--- src/rtl/axil2apb_bridge_pkg.sv ---
// Shared types for the AXI4-lite to APB bridge: AXI response codes and FSM state.
// Latency: n/a (declarations only).
// Backpressure: n/a.
package bster_h;

    localparam logic [1:0] RESP_OKAY   = 2'b00;
    localparam logic [1:0] RESP_SLVERR = 2'b10;
    localparam logic [1:0] RESP_DECERR = 2'b11;

    typedef enum logic [1:0] {
        ST_IDLE   = 2'd0,
        ST_SETUP  = 2'd1,
        ST_ACCESS = 2'd2,
        ST_RESP   = 2'd3
    } state_e;

endpackage

--- src/rtl/axil2apb_bridge_if.sv ---
// AXI4-lite + APB signal bundle around the bridge.
// slave modport = bridge view (AXI slave, APB master); master modport = environment view.
// Backpressure: carried by the valid/ready pairs and pready.
interface axil2apb_bridge_if #(
    parameter int CSR_ADDR_WIDTH = 8,
    parameter int CSR_DATA_WIDTH = 32
);
    logic                          awvalid, awready;
    logic [CSR_ADDR_WIDTH-1:0]     awaddr;
    logic [2:0]                    awprot;
    logic                          wvalid, wready;
    logic [CSR_DATA_WIDTH-1:0]     wdata;
    logic [CSR_DATA_WIDTH/8-1:0]   wstrb;
    logic                          bvalid, bready;
    logic [1:0]                    bresp;
    logic                          arvalid, arready;
    logic [CSR_ADDR_WIDTH-1:0]     araddr;
    logic [2:0]                    arprot;
    logic                          rvalid, rready;
    logic [CSR_DATA_WIDTH-1:0]     rdata;
    logic [1:0]                    rresp;
    logic                          psel, penable, pwrite;
    logic [CSR_ADDR_WIDTH-1:0]     paddr;
    logic [1:0]                    pprot;
    logic [CSR_DATA_WIDTH-1:0]     pwdata;
    logic [CSR_DATA_WIDTH/8-1:0]   pstrb;
    logic                          pready;
    logic [CSR_DATA_WIDTH-1:0]     prdata;
    logic                          pslverr;

    modport slave (
        input  awvalid, awaddr, awprot, wvalid, wdata, wstrb, bready,
        input  arvalid, araddr, arprot, rready,
        output awready, wready, bvalid, bresp, arready, rvalid, rdata, rresp,
        output psel, penable, pwrite, paddr, pprot, pwdata, pstrb,
        input  pready, prdata, pslverr
    );

    modport master (
        output awvalid, awaddr, awprot, wvalid, wdata, wstrb, bready,
        output arvalid, araddr, arprot, rready,
        input  awready, wready, bvalid, bresp, arready, rvalid, rdata, rresp,
        input  psel, penable, pwrite, paddr, pprot, pwdata, pstrb,
        output pready, prdata, pslverr
    );
endinterface

--- src/rtl/axil2apb_bridge_hold_slot.sv ---
// One-entry holding slot: captures a beat on valid&&ready, holds it until clr.
// Latency: full one cycle after the accepting edge.
// Backpressure: ready is low while full (and during reset).
module axil_hold_slot #(
    parameter int WIDTH = 8
) (
    input  logic             clk,
    input  logic             rst,
    input  logic             in_vld,
    input  logic [WIDTH-1:0] in_dat,
    input  logic             clr,
    output logic             in_rdy,
    output logic             full,
    output logic [WIDTH-1:0] dat
);
    logic             full_q, full_d;
    logic [WIDTH-1:0] dat_q, dat_d;

    assign in_rdy = ~full_q & ~rst;
    assign full   = full_q;
    assign dat    = dat_q;

    // Fill on accept; clr only arrives while full, so it never collides with a fill.
    always_comb begin
        full_d = full_q;
        dat_d  = dat_q;
        if (in_vld && in_rdy) begin
            full_d = 1'b1;
            dat_d  = in_dat;
        end else if (clr) begin
            full_d = 1'b0;
        end
    end

    // Slot state register.
    always_ff @(posedge clk) begin
        if (rst) begin
            full_q <= 1'b0;
            dat_q  <= '0;
        end else begin
            full_q <= full_d;
            dat_q  <= dat_d;
        end
    end
endmodule

--- src/rtl/axil2apb_bridge.sv ---
// AXI4-lite slave to APB master bridge; one APB transfer at a time, read/write round-robin.
// Latency: slots full at edge N -> SETUP N+1 -> ACCESS N+2 -> response after pready sampled.
// Backpressure: each AXI ready is low while its slot holds a beat; ACCESS waits on pready
// (bounded by TIMEOUT_CYCLES with DECERR when AXIL2APB_TIMEOUT_EN is defined).
module axil2apb_bridge
    import bster_h::*;
#(
    parameter int CSR_ADDR_WIDTH = 8,
    parameter int CSR_DATA_WIDTH = 32,
    parameter int TIMEOUT_CYCLES = 16
) (
    input logic           pclk,
    input logic           preset,
    axil2apb_bridge_if.slave bus
);
    localparam int STRB_W = CSR_DATA_WIDTH / 8;
    localparam int AX_W   = CSR_ADDR_WIDTH + 3;
    localparam int W_W    = CSR_DATA_WIDTH + STRB_W;

    logic            aw_full, w_full, ar_full;
    logic [AX_W-1:0] aw_dat, ar_dat;
    logic [W_W-1:0]  w_dat;
    logic            b_vld, r_vld, wr_clr, rd_clr;
    logic            wr_pend, rd_pend;

    state_e                    state_q, state_d;
    logic                      gnt_wr_q, gnt_wr_d;
    logic                      fav_rd_q, fav_rd_d;
    logic [1:0]                resp_q, resp_d;
    logic [CSR_DATA_WIDTH-1:0] rdata_q, rdata_d;

`ifdef AXIL2APB_TIMEOUT_EN
    localparam int CNT_W = (TIMEOUT_CYCLES > 2) ? $clog2(TIMEOUT_CYCLES) : 1;
    logic [CNT_W-1:0] cnt_q, cnt_d;
`else
    localparam int unused_timeout_cycles = TIMEOUT_CYCLES;
`endif

    // Only axprot[1:0] reaches APB.
    logic unused_prot;
    assign unused_prot = aw_dat[2] ^ ar_dat[2];

    assign b_vld   = (state_q == ST_RESP) &&  gnt_wr_q;
    assign r_vld   = (state_q == ST_RESP) && !gnt_wr_q;
    assign wr_clr  = b_vld && bus.bready;
    assign rd_clr  = r_vld && bus.rready;
    assign wr_pend = aw_full && w_full;
    assign rd_pend = ar_full;

    axil_hold_slot #(.WIDTH(AX_W)) u_aw_slot (
        .clk(pclk), .rst(preset), .in_vld(bus.awvalid), .in_dat({bus.awaddr, bus.awprot}),
        .clr(wr_clr), .in_rdy(bus.awready), .full(aw_full), .dat(aw_dat)
    );
    axil_hold_slot #(.WIDTH(W_W)) u_w_slot (
        .clk(pclk), .rst(preset), .in_vld(bus.wvalid), .in_dat({bus.wdata, bus.wstrb}),
        .clr(wr_clr), .in_rdy(bus.wready), .full(w_full), .dat(w_dat)
    );
    axil_hold_slot #(.WIDTH(AX_W)) u_ar_slot (
        .clk(pclk), .rst(preset), .in_vld(bus.arvalid), .in_dat({bus.araddr, bus.arprot}),
        .clr(rd_clr), .in_rdy(bus.arready), .full(ar_full), .dat(ar_dat)
    );

    // State, grant, arbitration pointer and captured response registers.
    always_ff @(posedge pclk) begin
        if (preset) begin
            state_q  <= ST_IDLE;
            gnt_wr_q <= 1'b0;
            fav_rd_q <= 1'b0;
            resp_q   <= RESP_OKAY;
            rdata_q  <= '0;
`ifdef AXIL2APB_TIMEOUT_EN
            cnt_q    <= '0;
`endif
        end else begin
            state_q  <= state_d;
            gnt_wr_q <= gnt_wr_d;
            fav_rd_q <= fav_rd_d;
            resp_q   <= resp_d;
            rdata_q  <= rdata_d;
`ifdef AXIL2APB_TIMEOUT_EN
            cnt_q    <= cnt_d;
`endif
        end
    end

    // Next state: arbitrate in IDLE, wait for pready in ACCESS, wait for the AXI handshake in RESP.
    always_comb begin
        state_d  = state_q;
        gnt_wr_d = gnt_wr_q;
        fav_rd_d = fav_rd_q;
        resp_d   = resp_q;
        rdata_d  = rdata_q;
`ifdef AXIL2APB_TIMEOUT_EN
        cnt_d    = cnt_q;
`endif
        case (state_q)
            ST_IDLE: begin
                if (wr_pend || rd_pend) begin
                    state_d = ST_SETUP;
`ifdef AXIL2APB_TIMEOUT_EN
                    cnt_d   = '0;
`endif
                    if (wr_pend && rd_pend) begin
                        gnt_wr_d = !fav_rd_q;
                        fav_rd_d = !fav_rd_q;
                    end else begin
                        gnt_wr_d = wr_pend;
                    end
                end
            end
            ST_SETUP: state_d = ST_ACCESS;
            ST_ACCESS: begin
                if (bus.pready) begin
                    state_d = ST_RESP;
                    rdata_d = bus.prdata;
                    resp_d  = bus.pslverr ? RESP_SLVERR : RESP_OKAY;
`ifdef AXIL2APB_TIMEOUT_EN
                end else if (cnt_q == CNT_W'(TIMEOUT_CYCLES - 1)) begin
                    state_d = ST_RESP;
                    rdata_d = '0;
                    resp_d  = RESP_DECERR;
                end else begin
                    cnt_d = cnt_q + 1'b1;
`endif
                end
            end
            ST_RESP: begin
                if (wr_clr || rd_clr) state_d = ST_IDLE;
            end
            default: state_d = ST_IDLE;
        endcase
    end

    // Outputs: APB fields come straight from the granted slot while psel is high, else 0.
    always_comb begin
        bus.psel    = (state_q == ST_SETUP) || (state_q == ST_ACCESS);
        bus.penable = (state_q == ST_ACCESS);
        bus.pwrite  = 1'b0;
        bus.paddr   = '0;
        bus.pprot   = '0;
        bus.pwdata  = '0;
        bus.pstrb   = '0;
        if (bus.psel) begin
            bus.pwrite = gnt_wr_q;
            if (gnt_wr_q) begin
                bus.paddr  = aw_dat[AX_W-1:3];
                bus.pprot  = aw_dat[1:0];
                bus.pwdata = w_dat[W_W-1:STRB_W];
                bus.pstrb  = w_dat[STRB_W-1:0];
            end else begin
                bus.paddr  = ar_dat[AX_W-1:3];
                bus.pprot  = ar_dat[1:0];
            end
        end
        bus.bvalid = b_vld;
        bus.bresp  = b_vld ? resp_q : 2'b00;
        bus.rvalid = r_vld;
        bus.rresp  = r_vld ? resp_q : 2'b00;
        bus.rdata  = r_vld ? rdata_q : '0;
    end
endmodule
--- src/flat_wrapper.sv ---
// flat-port wrapper written by rule: the top's interface ports become plain ports
module axil2apb_bridge_flat import bster_h::*;
#(
    parameter int CSR_ADDR_WIDTH = 8,
    parameter int CSR_DATA_WIDTH = 32,
    parameter int TIMEOUT_CYCLES = 16
)
  (pclk, preset, bus_awvalid, bus_awaddr, bus_awprot, bus_wvalid, bus_wdata, bus_wstrb, bus_bready, bus_arvalid, bus_araddr, bus_arprot, bus_rready, bus_awready, bus_wready, bus_bvalid, bus_bresp, bus_arready, bus_rvalid, bus_rdata, bus_rresp, bus_psel, bus_penable, bus_pwrite, bus_paddr, bus_pprot, bus_pwdata, bus_pstrb, bus_pready, bus_prdata, bus_pslverr);
  axil2apb_bridge_if #(.CSR_ADDR_WIDTH(CSR_ADDR_WIDTH), .CSR_DATA_WIDTH(CSR_DATA_WIDTH)) bus_i ();
  input logic pclk;
  input logic preset;
  input wire logic [$bits(bus_i.awvalid)-1:0] bus_awvalid;
  input wire logic [$bits(bus_i.awaddr)-1:0] bus_awaddr;
  input wire logic [$bits(bus_i.awprot)-1:0] bus_awprot;
  input wire logic [$bits(bus_i.wvalid)-1:0] bus_wvalid;
  input wire logic [$bits(bus_i.wdata)-1:0] bus_wdata;
  input wire logic [$bits(bus_i.wstrb)-1:0] bus_wstrb;
  input wire logic [$bits(bus_i.bready)-1:0] bus_bready;
  input wire logic [$bits(bus_i.arvalid)-1:0] bus_arvalid;
  input wire logic [$bits(bus_i.araddr)-1:0] bus_araddr;
  input wire logic [$bits(bus_i.arprot)-1:0] bus_arprot;
  input wire logic [$bits(bus_i.rready)-1:0] bus_rready;
  output wire logic [$bits(bus_i.awready)-1:0] bus_awready;
  output wire logic [$bits(bus_i.wready)-1:0] bus_wready;
  output wire logic [$bits(bus_i.bvalid)-1:0] bus_bvalid;
  output wire logic [$bits(bus_i.bresp)-1:0] bus_bresp;
  output wire logic [$bits(bus_i.arready)-1:0] bus_arready;
  output wire logic [$bits(bus_i.rvalid)-1:0] bus_rvalid;
  output wire logic [$bits(bus_i.rdata)-1:0] bus_rdata;
  output wire logic [$bits(bus_i.rresp)-1:0] bus_rresp;
  output wire logic [$bits(bus_i.psel)-1:0] bus_psel;
  output wire logic [$bits(bus_i.penable)-1:0] bus_penable;
  output wire logic [$bits(bus_i.pwrite)-1:0] bus_pwrite;
  output wire logic [$bits(bus_i.paddr)-1:0] bus_paddr;
  output wire logic [$bits(bus_i.pprot)-1:0] bus_pprot;
  output wire logic [$bits(bus_i.pwdata)-1:0] bus_pwdata;
  output wire logic [$bits(bus_i.pstrb)-1:0] bus_pstrb;
  input wire logic [$bits(bus_i.pready)-1:0] bus_pready;
  input wire logic [$bits(bus_i.prdata)-1:0] bus_prdata;
  input wire logic [$bits(bus_i.pslverr)-1:0] bus_pslverr;
  assign bus_i.awvalid = bus_awvalid;
  assign bus_i.awaddr = bus_awaddr;
  assign bus_i.awprot = bus_awprot;
  assign bus_i.wvalid = bus_wvalid;
  assign bus_i.wdata = bus_wdata;
  assign bus_i.wstrb = bus_wstrb;
  assign bus_i.bready = bus_bready;
  assign bus_i.arvalid = bus_arvalid;
  assign bus_i.araddr = bus_araddr;
  assign bus_i.arprot = bus_arprot;
  assign bus_i.rready = bus_rready;
  assign bus_awready = bus_i.awready;
  assign bus_wready = bus_i.wready;
  assign bus_bvalid = bus_i.bvalid;
  assign bus_bresp = bus_i.bresp;
  assign bus_arready = bus_i.arready;
  assign bus_rvalid = bus_i.rvalid;
  assign bus_rdata = bus_i.rdata;
  assign bus_rresp = bus_i.rresp;
  assign bus_psel = bus_i.psel;
  assign bus_penable = bus_i.penable;
  assign bus_pwrite = bus_i.pwrite;
  assign bus_paddr = bus_i.paddr;
  assign bus_pprot = bus_i.pprot;
  assign bus_pwdata = bus_i.pwdata;
  assign bus_pstrb = bus_i.pstrb;
  assign bus_i.pready = bus_pready;
  assign bus_i.prdata = bus_prdata;
  assign bus_i.pslverr = bus_pslverr;
  axil2apb_bridge #(.CSR_ADDR_WIDTH(CSR_ADDR_WIDTH), .CSR_DATA_WIDTH(CSR_DATA_WIDTH), .TIMEOUT_CYCLES(TIMEOUT_CYCLES)) u_core (.pclk(pclk), .preset(preset), .bus(bus_i));
endmodule
--- config.mk ---
export PLATFORM = asap7
export DESIGN_NAME = axil2apb_bridge_flat
export DESIGN_NICKNAME = d
export VERILOG_FILES = /design/src/rtl/axil2apb_bridge_pkg.sv /design/src/rtl/axil2apb_bridge_if.sv /design/src/rtl/axil2apb_bridge_hold_slot.sv /design/src/rtl/axil2apb_bridge.sv /design/src/flat_wrapper.sv
export SDC_FILE = /design/constraint.sdc
export NUM_CORES = 1
export LEC_CHECK = 0
export BUFFER_PORTS_ARGS = -buffer_cell BUFx2_ASAP7_75t_R
export CAP_MARGIN = 30
export CORE_MARGIN = 1.5
export CORE_UTILIZATION = 52
export CORNER = BC
export CTS_CLUSTER_DIAMETER = 5
export CTS_CLUSTER_SIZE = 14
export DETAILED_ROUTE_END_ITERATION = 7
export GPL_TIMING_DRIVEN = 0
export PLACE_DENSITY = 0.82
export SYNTH_ARGS = -nofsm -noshare
export SYNTH_HDL_FRONTEND = slang
export SYNTH_SLANG_ARGS = --single-unit
--- constraint.sdc ---
# times in ps, capacitances in fF
create_clock -name pclk -period 220 [get_ports pclk]
set_clock_uncertainty 15 [all_clocks]
set_input_delay 11 -clock pclk [delete_from_list [all_inputs] [get_ports pclk]]
set_output_delay 11 -clock pclk [all_outputs]
set_load 0.5 [all_outputs]
==> results.md <==
- Yosys warning total: 1
- Core Box Area: 130 um2
- CTS tree: done
- Fill cells: 468
- Syn Std Cell Area: 68.6 um2
- DRC: 0
- Iteration-0 DRC Markers: 163
- Die H: 14.5 um
- FF-to-FF Start: u_core.state_q[0]
- Port bufs: 184
- Cell row count: 42
- Delay-heaviest family, CP: flip-flops
- Critical path origin: u_core.state_q[1]
- Storage element area: 28.0 um2
- CP max stage delay: 47 ps
- Final setup TNS: -97.1 ps
- Hold Vio Cnt, Final: 0
- Minimum clock period: 226 ps
- Status: complete, but fails checks
- Htree depth: 3
- Final setup vio count: 27
- Total number of vias: 7767
- Final Cycle Share: 1.03
- Non-filler instance count after layout: 1125
- First-pass GRT wire length: 3.26 mm
- Clock Latency Late Sink: 49 ps
- CP Class: flip-flop to output pin
- Hold wc startpoint: bus_rready
- Layout cell share with drive strength beyond 1: 0.651
- CP endpoint kind: output pin
- Actual slew at the worst max-slew pin: 50.0 ps
- Vias in the first global route: 6478
- Seq cells post-synth: 96
- Critical Path AT: 200 ps
- # diodes: 0
- Maximum root-to-sink buffer count: 2
- Synth-to-Final Area Change: 63.5%
- Routability cong.: 0.544
- IO Pins: 189
- Vias per inst: 6.90
- Count of cell types in the netlist: 26
- Hold_ws: 4.52 ps
- Max-slew headroom: 0.844
- Place WS: 37.3 ps
- RSZ-0062 raised after global routing: yes
- Clk slew on worst S/H paths: 20 ps
- Pwr Total: 0.00158 W
- Multi-input combinational cell area: 34.7 um2
- Violated checks: negative setup slack
- Post-synthesis sequential area ratio: 0.408
- Drt total wl: 2.55 mm
- Maximum VDD drop: 5.57 mV
- Placed insts: 788
- Root Buffer: BUFx4
- Clock sink count: 96
- Pins Over Slew Limit: 0
- Synthesized instance count: 519
- GRT Overall Usage: 0.120
- Post-DP HPWL: 1.38 mm
- Mean routed wirelength per cell: 2.27 um
- CP bufs+invs: 2
- Global route overflow: 0
- Nets: 1136
- Largest net degree at the start of global routing: 15
- Worst-path cell chain: XOR2x2, NAND2x2, BUFx6f, NOR2x2, BUFx3
- Detail Route Antenna Nets: 0
- Max-cap violation count: 0
- CP required: 194 ps
- Power per cell area: 14100 nW/um2
- Hold WC Path Type: input port to flip-flop
- Pre-antenna DRT Iters: 4
- Total die area: 210 um2
- Total CTS buffers: 9
- Post-route setup slack: -6.15 ps
- CP max-delay cell: DFFHQNx1
- Critical Path Fanout Max: 5
- Critical Path Start Type: flip-flop
- Leakage: 70.1 nW
- Chip Width: 14.5 um
- Synth Area per Inst: 0.132 um2
- Fmax: 4420 MHz
- Initial Util: 0.529
## power by group
part           internal [W]  total [W]  switching (W)
Sequential         0.000713   0.000744      0.0000305
Clock              0.000194   0.000422       0.000227
Combinational      0.000224   0.000413       0.000189
Total               0.00113    0.00158       0.000446
## final timing paths
check / endpoint / slack, ps / depth (start not counted)
worst max register to register: u_core.rdata_q[1] / 25 / 7
worst min-delay path: u_core.u_ar_slot.full / 5 / 5
worst max-delay path: bus_pstrb[3] / -6 / 5
worst min register to register: u_core.rdata_q[17] / 37 / 2
## cell usage in the layout, fill, tap and decap left out, types with 3 or more instances in the layout
cell type,n
AND2x2,6
AND3x1,38
AO21x1,56
AOI211x1,46
BUFx2,506
BUFx3,48
BUFx4,9
BUFx4f,7
BUFx6f,7
DFFHQNx1,95
INVx1,57
NAND2x1,13
NOR2x1,16
NOR2x2,22
OA211x2,59
OR3x1,3
OR4x1,34
## stage by stage
stage	area (um2)	util
after floorplan	68.7	-
after detailed placement	84.5	0.651
after CTS	100	0.771
after global placement	84.5	0.651
final	112	0.864
after global routing	112	0.864
## state kept, by name, summed over array words and instances (netlist names)
name                   cells
u_core.fav_rd_q            1
u_core.resp_q              1
u_core.rdata_q            32
u_core.state_q             2
u_core.u_ar_slot.dat      10
u_core.u_ar_slot.full      1
u_core.u_w_slot.dat       36
u_core.u_aw_slot.full      1
u_core.gnt_wr_q            1
u_core.u_aw_slot.dat      10
u_core.u_w_slot.full       1
## synthesized netlist by cell type (all sizes together)
| master | instances | share of area |
|---|---|---|
| INV | 59 | 0.038 |
| AO21 | 56 | 0.071 |
| BUF | 60 | 0.068 |
| AND3 | 38 | 0.048 |
| AO31 | 1 | 0.0034 |
| NAND2 | 14 | 0.019 |
| AOI211 | 46 | 0.12 |
| OA211 | 59 | 0.10 |
| OA21 | 1 | 0.0015 |
| OAI21 | 1 | 0.0017 |
| OR5 | 1 | 0.0017 |
| AND2 | 6 | 0.0076 |
| OR4 | 34 | 0.051 |
| NOR2 | 38 | 0.049 |
| OR2 | 2 | 0.0025 |
| AOI21 | 1 | 0.0017 |
| XOR2 | 1 | 0.0023 |
| OA31 | 1 | 0.0032 |
| DFFHQN | 96 | 0.41 |
| TIELO | 1 | 0.00064 |
| OR3 | 3 | 0.0038 |
## final cells by class
| class | instances | share of cell area |
|---|---|---|
| flip-flops and latches | 96 | 0.250 |
| plain buffers | 59 | 0.0424 |
| multi-input cells | 304 | 0.309 |
| inverters | 59 | 0.0233 |
| well taps | 84 | 0.0218 |
| tie cells | 2 | 0.000780 |
| repair buffers | 506 | 0.337 |
| clock inverters | 1 | 0.000650 |
| clock buffers | 14 | 0.0155 |
## per-layer routing
| metal | routed length (um) | track usage |
|---|---|---|
| M3 | 1330 | 0.253 |
| M2 | 784 | 0.247 |
| M4 | 287 | 0.0387 |
| M6 | 0 | 0 |
| M7 | 0 | 0 |
| M5 | 146 | 0.0460 |
## worst register-to-register path: stages (launching register included)
cell	delay, ps
DFFHQNx1	44
BUFx3	20
BUFx3	17
INVx2	10
BUFx2	25
OR4x1	27
OA211x2	25
BUFx2	14
## repair_timing
action                                  in CTS  in global routing
endpoints found under the setup margin      73                 77
gates resized for setup                     43                 36
setup buffers                                7                  4
pin swaps                                    2                  2
hold endpoints to repair                    94                 94
gates cloned                                 4                  0
hold buffers                               165                143
## cell families after synthesis
| logic type | share of synthesized area |
|---|---|
| buffers and inverters | 0.106 |
| DFF | 0.408 |
| other | 0.000637 |
| AOI/OAI and AO/OA | 0.300 |
| xor gates and xnor gates | 0.00234 |
| and+or+nand+nor | 0.183 |
No activity file was read; power rests on OpenSTA's default activity.
